--- src/rtl/ahb_pkg.sv ---
// Shared AHB-Lite encodings and the register-block address map used by the
// manager port and its lane-alignment helper.
package ahb_pkg;

   typedef enum logic [1:0] {
      IDLE   = 2'd0,
      BUSY   = 2'd1,
      NONSEQ = 2'd2,
      SEQ    = 2'd3
   } htrans_t;

   localparam logic [2:0] HSIZE_BYTE = 3'd0;
   localparam logic [2:0] HSIZE_HALF = 3'd1;
   localparam logic [2:0] HSIZE_WORD = 3'd2;

   // Subordinate register block address map.
   localparam logic [2:0] ERR_STATUS_ADDR = 3'd1;
   localparam logic [2:0] PAYLOAD_ADDR    = 3'd2;
   localparam logic [2:0] DATA_SIZE_ADDR  = 3'd4;

   localparam logic OKAY  = 1'b0;
   localparam logic ERROR = 1'b1;

endpackage

--- src/rtl/ahb_lane_align.sv ---
// Byte-lane helper for a 32-bit AHB data bus. With extract=0 it places
// right-aligned write data onto its byte lanes; with extract=1 it pulls the
// addressed lanes of a read bus down to bit 0 and zero-extends them.
module ahb_lane_align
   import ahb_pkg::*;
#(
   parameter int DATA_WIDTH = 32
) (
   input  logic [DATA_WIDTH-1:0] data,
   input  logic [1:0]            offset,
   input  logic [2:0]            size,
   input  logic                  extract,
   output logic [DATA_WIDTH-1:0] result
);

   logic [DATA_WIDTH-1:0] size_mask;
   logic [4:0]            shift;

   // Size mask and lane shift, then either place or extract.
   always_comb begin
      size_mask = '1;
      if (size == HSIZE_BYTE) begin
         size_mask = DATA_WIDTH'(32'h0000_00FF);
      end else if (size == HSIZE_HALF) begin
         size_mask = DATA_WIDTH'(32'h0000_FFFF);
      end
      shift = {offset, 3'b000};
      if (extract) begin
         result = (data >> shift) & size_mask;
      end else begin
         result = (data & size_mask) << shift;
      end
   end

endmodule

--- src/rtl/ahb_manager_port.sv ---
// AHB-Lite manager port: converts a valid/ready command stream into single
// NONSEQ transfers with overlapped address (A) and data (D) phases, and
// returns one in-order response per command.
//
// Handshake: a command transfers on any rising edge where cmd_valid and
// cmd_ready are both high; cmd_ready is high whenever the address slot is
// free or the bus is advancing (hready). rsp_valid is a single-cycle pulse
// with no back-pressure, so the consumer must take it when it appears.
module ahb_manager_port
   import ahb_pkg::*;
#(
   parameter int ADDR_WIDTH    = 3,
   parameter int DATA_WIDTH    = 32,
   parameter int ERR_CNT_WIDTH = 8
) (
   input  logic                     hclk,
   input  logic                     hresetn,
   input  logic                     cmd_valid,
   output logic                     cmd_ready,
   input  logic                     cmd_write,
   input  logic [ADDR_WIDTH-1:0]    cmd_addr,
   input  logic [2:0]               cmd_size,
   input  logic [DATA_WIDTH-1:0]    cmd_wdata,
   output logic                     rsp_valid,
   output logic [DATA_WIDTH-1:0]    rsp_rdata,
   output logic                     rsp_err,
   output logic [ERR_CNT_WIDTH-1:0] err_count,
   output logic [1:0]               htrans,
   output logic [ADDR_WIDTH-1:0]    haddr,
   output logic                     hwrite,
   output logic [2:0]               hsize,
   output logic [DATA_WIDTH-1:0]    hwdata,
   input  logic                     hready,
   input  logic                     hresp,
   input  logic [DATA_WIDTH-1:0]    hrdata
);

   // Address-phase slot: haddr/hwrite/hsize are the slot's own registers.
   logic                  a_valid;
   logic [DATA_WIDTH-1:0] a_wdata;
   // Data-phase slot: only what is needed to shape the response.
   logic                  d_valid;
   logic                  d_write;
   logic [1:0]            d_off;
   logic [2:0]            d_size;

   logic                  accept;
   logic [DATA_WIDTH-1:0] wr_lane;
   logic [DATA_WIDTH-1:0] rd_lane;

   assign cmd_ready = hresetn & (~a_valid | hready);
   assign accept    = cmd_valid & cmd_ready;
   assign htrans    = a_valid ? NONSEQ : IDLE;

   ahb_lane_align #(.DATA_WIDTH(DATA_WIDTH)) u_wr_align (
      .data    (a_wdata),
      .offset  (haddr[1:0]),
      .size    (hsize),
      .extract (1'b0),
      .result  (wr_lane)
   );

   ahb_lane_align #(.DATA_WIDTH(DATA_WIDTH)) u_rd_align (
      .data    (hrdata),
      .offset  (d_off),
      .size    (d_size),
      .extract (1'b1),
      .result  (rd_lane)
   );

   // Address slot: load on acceptance, drain when the bus advances with nothing new.
   always_ff @(posedge hclk or negedge hresetn) begin
      if (!hresetn) begin
         a_valid <= 1'b0;
         a_wdata <= '0;
         haddr   <= '0;
         hwrite  <= 1'b0;
         hsize   <= 3'd0;
      end else if (accept) begin
         a_valid <= 1'b1;
         a_wdata <= cmd_wdata;
         haddr   <= cmd_addr;
         hwrite  <= cmd_write;
         hsize   <= cmd_size;
      end else if (hready) begin
         a_valid <= 1'b0;
      end
   end

   // Data slot and response: on each bus advance, complete D and move A into D.
   always_ff @(posedge hclk or negedge hresetn) begin
      if (!hresetn) begin
         d_valid   <= 1'b0;
         d_write   <= 1'b0;
         d_off     <= 2'd0;
         d_size    <= 3'd0;
         hwdata    <= '0;
         rsp_valid <= 1'b0;
         rsp_err   <= 1'b0;
         rsp_rdata <= '0;
         err_count <= '0;
      end else if (hready) begin
         rsp_valid <= d_valid;
         rsp_err   <= d_valid & (hresp == ERROR);
         rsp_rdata <= (d_valid && !d_write) ? rd_lane : '0;
         if (d_valid && (hresp == ERROR) && (err_count != '1)) begin
            err_count <= err_count + 1'b1;
         end
         d_valid <= a_valid;
         d_write <= hwrite;
         d_off   <= haddr[1:0];
         d_size  <= hsize;
         if (a_valid) begin
            hwdata <= wr_lane;
         end
      end else begin
         rsp_valid <= 1'b0;
         rsp_err   <= 1'b0;
         rsp_rdata <= '0;
      end
   end

endmodule
--- config.mk ---
export PLATFORM = asap7
export DESIGN_NAME = ahb_manager_port
export DESIGN_NICKNAME = d
export VERILOG_FILES = /design/src/rtl/ahb_pkg.sv /design/src/rtl/ahb_lane_align.sv /design/src/rtl/ahb_manager_port.sv
export SDC_FILE = /design/constraint.sdc
export NUM_CORES = 1
export LEC_CHECK = 0
export BUFFER_PORTS_ARGS = -buffer_cell BUFx2_ASAP7_75t_R
export CAP_MARGIN = 25
export CORE_ASPECT_RATIO = 0.8
export CORE_UTILIZATION = 35
export CORNER = BC
export DETAILED_ROUTE_END_ITERATION = 12
export GPL_ROUTABILITY_DRIVEN = 0
export HOLD_SLACK_MARGIN = 5.0
export PLACE_DENSITY = 0.59
export SYNTH_ARGS = -nofsm -noshare
export SYNTH_HDL_FRONTEND = slang
export SYNTH_SLANG_ARGS = --single-unit
--- constraint.sdc ---
# times in ps, capacitances in fF
create_clock -name hclk -period 180 [get_ports hclk]
set_clock_uncertainty 15 [all_clocks]
set_input_delay 18 -clock hclk [delete_from_list [all_inputs] [get_ports hclk]]
set_output_delay 18 -clock hclk [all_outputs]
set_load 1 [all_outputs]
# Word level (Yosys, flattened, before mapping)
# Index checks and enable logic that the tools add are counted.
classes:
  addsub: 1
  eq_ne: 3
  n_shift: 2
  muxes: 11
  bitwise_logic: 7
  n_reduce_logical: 9
op_table:
  columns: ["operator", "count"]
  rows:
  - ["two-way mux 32 bit", 6]
  - ["bitwise AND 32 bit", 2]
  - ["<< shifter 32 x 5 -> 32 bit", 1]
  - [">> shifter 32 x 5 -> 32 bit", 1]
  - ["adder 8 x 1 -> 8 bit, second input constant", 1]
  - ["inequality test 8 bit, second input constant", 1]
  - ["equality test 3 x 1 -> 1 bit, second input constant", 2]
  - ["logical NOT 3 bit", 2]
  - ["two-way mux 1 bit", 4]
  - ["AND reduction 2 bit", 2]
  - ["bitwise AND 1 bit", 3]
  - ["logical AND 1 bit", 3]
  - ["two-way mux 2 bit", 1]
  - ["nonzero test 2 bit", 1]
  - ["logical NOT 1 bit", 1]
  - ["inverter 1 bit", 1]
  - ["bitwise OR 1 bit", 1]
word_totals:
  regBits: 121
  inputBits: 76
  output_inout_bits: 84
  wordCells: 47

# Depth between registers and ports, before layout
logic_depth:
  word_depth: 6
  depth_mapped: 6
  depth_no_buf: 4

# By module
# Synthesis repeated with hierarchy kept, for this count alone.
hier_totals:
  hier_cells: 808
  area_unflattened_um2: 105.326
by_module_without_submodules:
  columns: ["module", "instances", "cells_each", "area_each_um2", "seq_area_each_um2"]
  rows:
  - ["ahb_manager_port", 1, 494, 73.250, 45.869]
  - ["ahb_lane_align", 2, 157, 16.038, 0.000]

# Worst setup path before layout
# No wires, ideal clock.
synth_timing:
  kind: "register -> register"
  startpoint: "reg err_count[1]"
  endpoint: "reg err_count[4]"
  setup_ps: 15.2
  arrival_ps: 158.0
  t_required_ps: 149.8
  slack_ps: -8.2
  path_stages_with_launch: 5
  path_buffers: 0
  synth_period_minus_slack_ps: 188.2
  path_cell_list: "DFFASRHQNx1 -> OR4x1 -> OR5x1 -> AND4x2 -> AOI21x1"
synth_via:
  elab_chain_len: 3
synth_lines:
  columns: ["item", "line", "source"]
  rows:
  - ["start: declaration", "ahb_manager_port.sv:27", "output logic [ERR_CNT_WIDTH-1:0] err_count,"]
  - ["start signal: assignment", "ahb_manager_port.sv:107", "err_count <= err_count + 1'b1;"]
  - ["branches (longest 3 deep; another with adder 8 x 1 -> 8 bit)", null, null]
# Several ways; the timed one is not identified.
# A chain may end at the register's enable or synchronous reset.

# Worst setup path after layout
layout_timing:
  startpoint: "reg a_valid"
  endpoint: "out cmd_ready"
layout_via:
  elab_chain_len: 3
layout_lines:
  columns: ["item", "line", "source"]
  rows:
  - ["start: declaration", "ahb_manager_port.sv:39", "logic a_valid;"]
  - ["start signal: assignment", "ahb_manager_port.sv:74", "a_valid <= 1'b0;"]
  - ["start signal: assignment", "ahb_manager_port.sv:80", "a_valid <= 1'b1;"]
  - ["start signal: assignment", "ahb_manager_port.sv:86", "a_valid <= 1'b0;"]
  - ["inverter 1 bit", "ahb_manager_port.sv:51", "assign cmd_ready = hresetn & (~a_valid | hready);"]
  - ["bitwise OR 1 bit", "ahb_manager_port.sv:51", null]
  - ["bitwise AND 1 bit", "ahb_manager_port.sv:51", null]
  - ["end: declaration", "ahb_manager_port.sv:19", "output logic cmd_ready,"]
# No other way between the ends.

==> flow_summary.toml <==
[route]
drc = 0
avgRoutedWirePerCell_um = 1.87
wl_m4_um = 272
m2_length_um = 976
via_count = 8385
dr.pass1.iters = 4
vias_per_cell = 6.10
wl_m3_um = 1220
drt_iter0_markers = 194
antenna_left = 0
drt-total-wl_um = 2570

[die]
row_count = 52
die_y_um = 16.1
initial_utilization_pct = 35.4
core_area_um2 = 247
dieArea_um2 = 318
fp.dieW_um = 19.7
io_pins = 160

[cts]
ctsHtreeMaxLevel = 4
numCtsBuffers = 17
clock_latency_ps = 63
cts_tree = "built"
root_buffer = "BUFx4"
cts_num_sinks = 121
cts_max_path_buffers = 2
clk_pin_slew_ps = 12

[logic_synthesis]
yosysWarnings = 1
synth.yosys.seq_area_share_pct = 52.4
synthFlopType = "DFFASRHQNx1"
synth_area_um2 = 87.6
synth_seq_cells = 121
netlist-cell-type-count = 33
async_reset_ff_share_pct = 100
synthCells = 603
avgSynthCellArea_um2 = 0.145

[power]
p_seq_share_pct = 30.9
worst_ir_drop_vdd_v = 0.00879
netSwitchingFraction_pct = 33.7
p_per_area_nw_per_um2 = 26200
power.switching_mw = 1.26
power_frac_comb_pct = 38.0
p_leak_nw = 73.6
p_clk_share_pct = 31.0
p_int_mw = 2.49

[timing]
setup_ws_ps = -5.18
max_slew.worst_pin.slew_ps = 175
setup_viol = 4
fin_crit_ps = 185
fmax_mhz = 5400
fin_hold_ws_ps = 8.17
relSlewSlack_pct = 45.4
final.setup.tns_ps = -14.3
rsz0062_at_grt = "yes"
hold_viol_final = 0
maxSlewViolCount = 0
period_share_pct = 103

[critical_path]
startpoint_type = "flip-flop"
critPathRequiredTime_ps = 147
path_max_fanout = 2
crit_type = "reg2out"
end_kind = "output port"
arrival_ps = 152

[layout]
final_common_cell = "BUFx2"
layout.nets = 1334
area_growth_pct = 63.2
drive_gt1_share_pct = 56.7
antennaDiodeCount = 0
stdcell_area_um2 = 143
final_cell_count_no_fill = 1375
final_cell_mix = "BUFx2, DFFASRHQNx1, TIEHIx1"

[worst_hold_path]
hold_class = "in2reg"

[global_routing]
grt_max_degree = 117
grt_pass1_wl_um = 3670
busiest_layer = "M2"
use_m2_pct = 22.2
use_m4_pct = 3.28
grt_overflow = 0
grt_util_m3_pct = 16.9
grt_usage_pct = 9.17
grt_pass1_vias = 7269

[place]
port_buffers = 158
dpl_cell_area_um2 = 109
place_inst = 995
place_ws_ps = 1.02
dp_hpwl_um = 1630

[outcome]
failed_checks = "setup timing"
status = "finished with violations"

[run]
max_cap_violations = 0
worst paths after layout:
| check | depth (start not counted) | startpoint | endpoint | slack (ps) |
|---|---|---|---|---|
| worst max-delay path | 3 | a_valid | cmd_ready | -5 |
| worst min-delay path | 6 | cmd_valid | a_wdata[16] | 8 |
| worst max register to register | 5 | a_valid | hwdata[22] | -0.5 |
| worst min register to register | 1 | hwdata[0] | hwdata[0] | 24 |
| max in group asynchronous | 7 | hresetn | hwdata[14] | 59 |
| min in group asynchronous | 7 | hresetn | rsp_rdata[30] | 12 |
state kept, by name (all words and copies together) (netlist names):
signal / flops
a_wdata: 32
hwdata: 32
rsp_rdata: 32
err_count: 8
d_size: 3
haddr: 3
hsize: 3
d_off: 2
a_valid: 1
d_valid: 1
d_write: 1
hwrite: 1
rsp_err: 1
rsp_valid: 1
cell usage after synthesis (3+ instances only):
library cell	instances	share of area, %
NOR2x1	22	2.2
INVx1	104	5.2
OA211x2	21	2.8
OA21x2	20	2.3
AND3x1	33	3.3
AO21x1	91	9.1
AOI21x1	3	0.40
BUFx2	35	2.9
OA31x2	8	2.0
NAND2x1	16	1.6
XNOR2x1	4	0.80
DFFASRHQNx1	121	52
OAI22x1	24	4.0
OR4x1	4	0.47
OR2x2	20	2.0
AND2x2	47	4.7
OR3x1	3	0.30
AO221x1	6	1.0
area by class of cell:
type	count	area, um2
Clock buffer	19	3.83
Clock inverter	13	2.14
Fill cell	1296	104
Tap cell	104	3.03
Sequential cell	121	45.9
Multi-Input combinational cell	335	34.2
Inverter	107	4.97
Timing Repair Buffer	554	43.4
Tie cell	122	5.34
metal layers:
layer / share of wire [%] / up-vias
M7: 0 / -
M6: 0 / 0
M5: 4.0 / 0
M4: 11 / 117
M3: 47 / 591
M2: 38 / 4515
M1: - / 3162
per-stage QoR:
| stage | utilization, % | total power, mW |
|---|---|---|
| 3_5_place_dp | 44.3 | 2.30 |
| 5_1_grt | 57.8 | 3.87 |
| 2_1_floorplan | - | 1.91 |
| 6_report | 57.8 | 3.75 |
| 3_3_place_gp | 44.3 | 2.29 |
| 4_1_cts | 53.8 | 3.63 |
power groups by stage:
stage | Sequential [mW] | Combinational, mW | Clock [mW]
after floorplan | 1.18 | 0.732 | 0
after global placement | 1.18 | 1.11 | 0
after detailed placement | 1.18 | 1.12 | 0
after CTS | 1.16 | 1.30 | 1.17
after global routing | 1.17 | 1.49 | 1.21
final | 1.16 | 1.43 | 1.16
critical path, cell delays in order, from the launching register on:
cell and delay, ps:
DFFASRHQNx1 43, OA21x2 22, BUFx6f 14, BUFx6f 11
cells by family (layout without fill, tap and decap cells):
| group | Yosys count | count (layout) | synth area share (%) |
|---|---|---|---|
| compound gates | 178 | 178 | 22.4 |
| simple gates | 152 | 153 | 15.4 |
| buf+inv | 146 | 693 | 8.91 |
| flops | 121 | 121 | 52.4 |
| xor+xnor | 4 | 4 | 0.799 |
| other cells | 2 | 122 | 0.0999 |
what timing repair did:
| item | in CTS | in global routing |
|---|---|---|
| pin swaps | 11 | 9 |
| hold buffers | 211 | 104 |
| setup buffers | 18 | 13 |
| gates resized for setup | 19 | 29 |
| cloned | 0 | 3 |
| endpoints found under the hold margin | 220 | 46 |
| endpoints found under the setup margin | 12 | 58 |
Note: power is estimated with default switching activity, not from simulation.
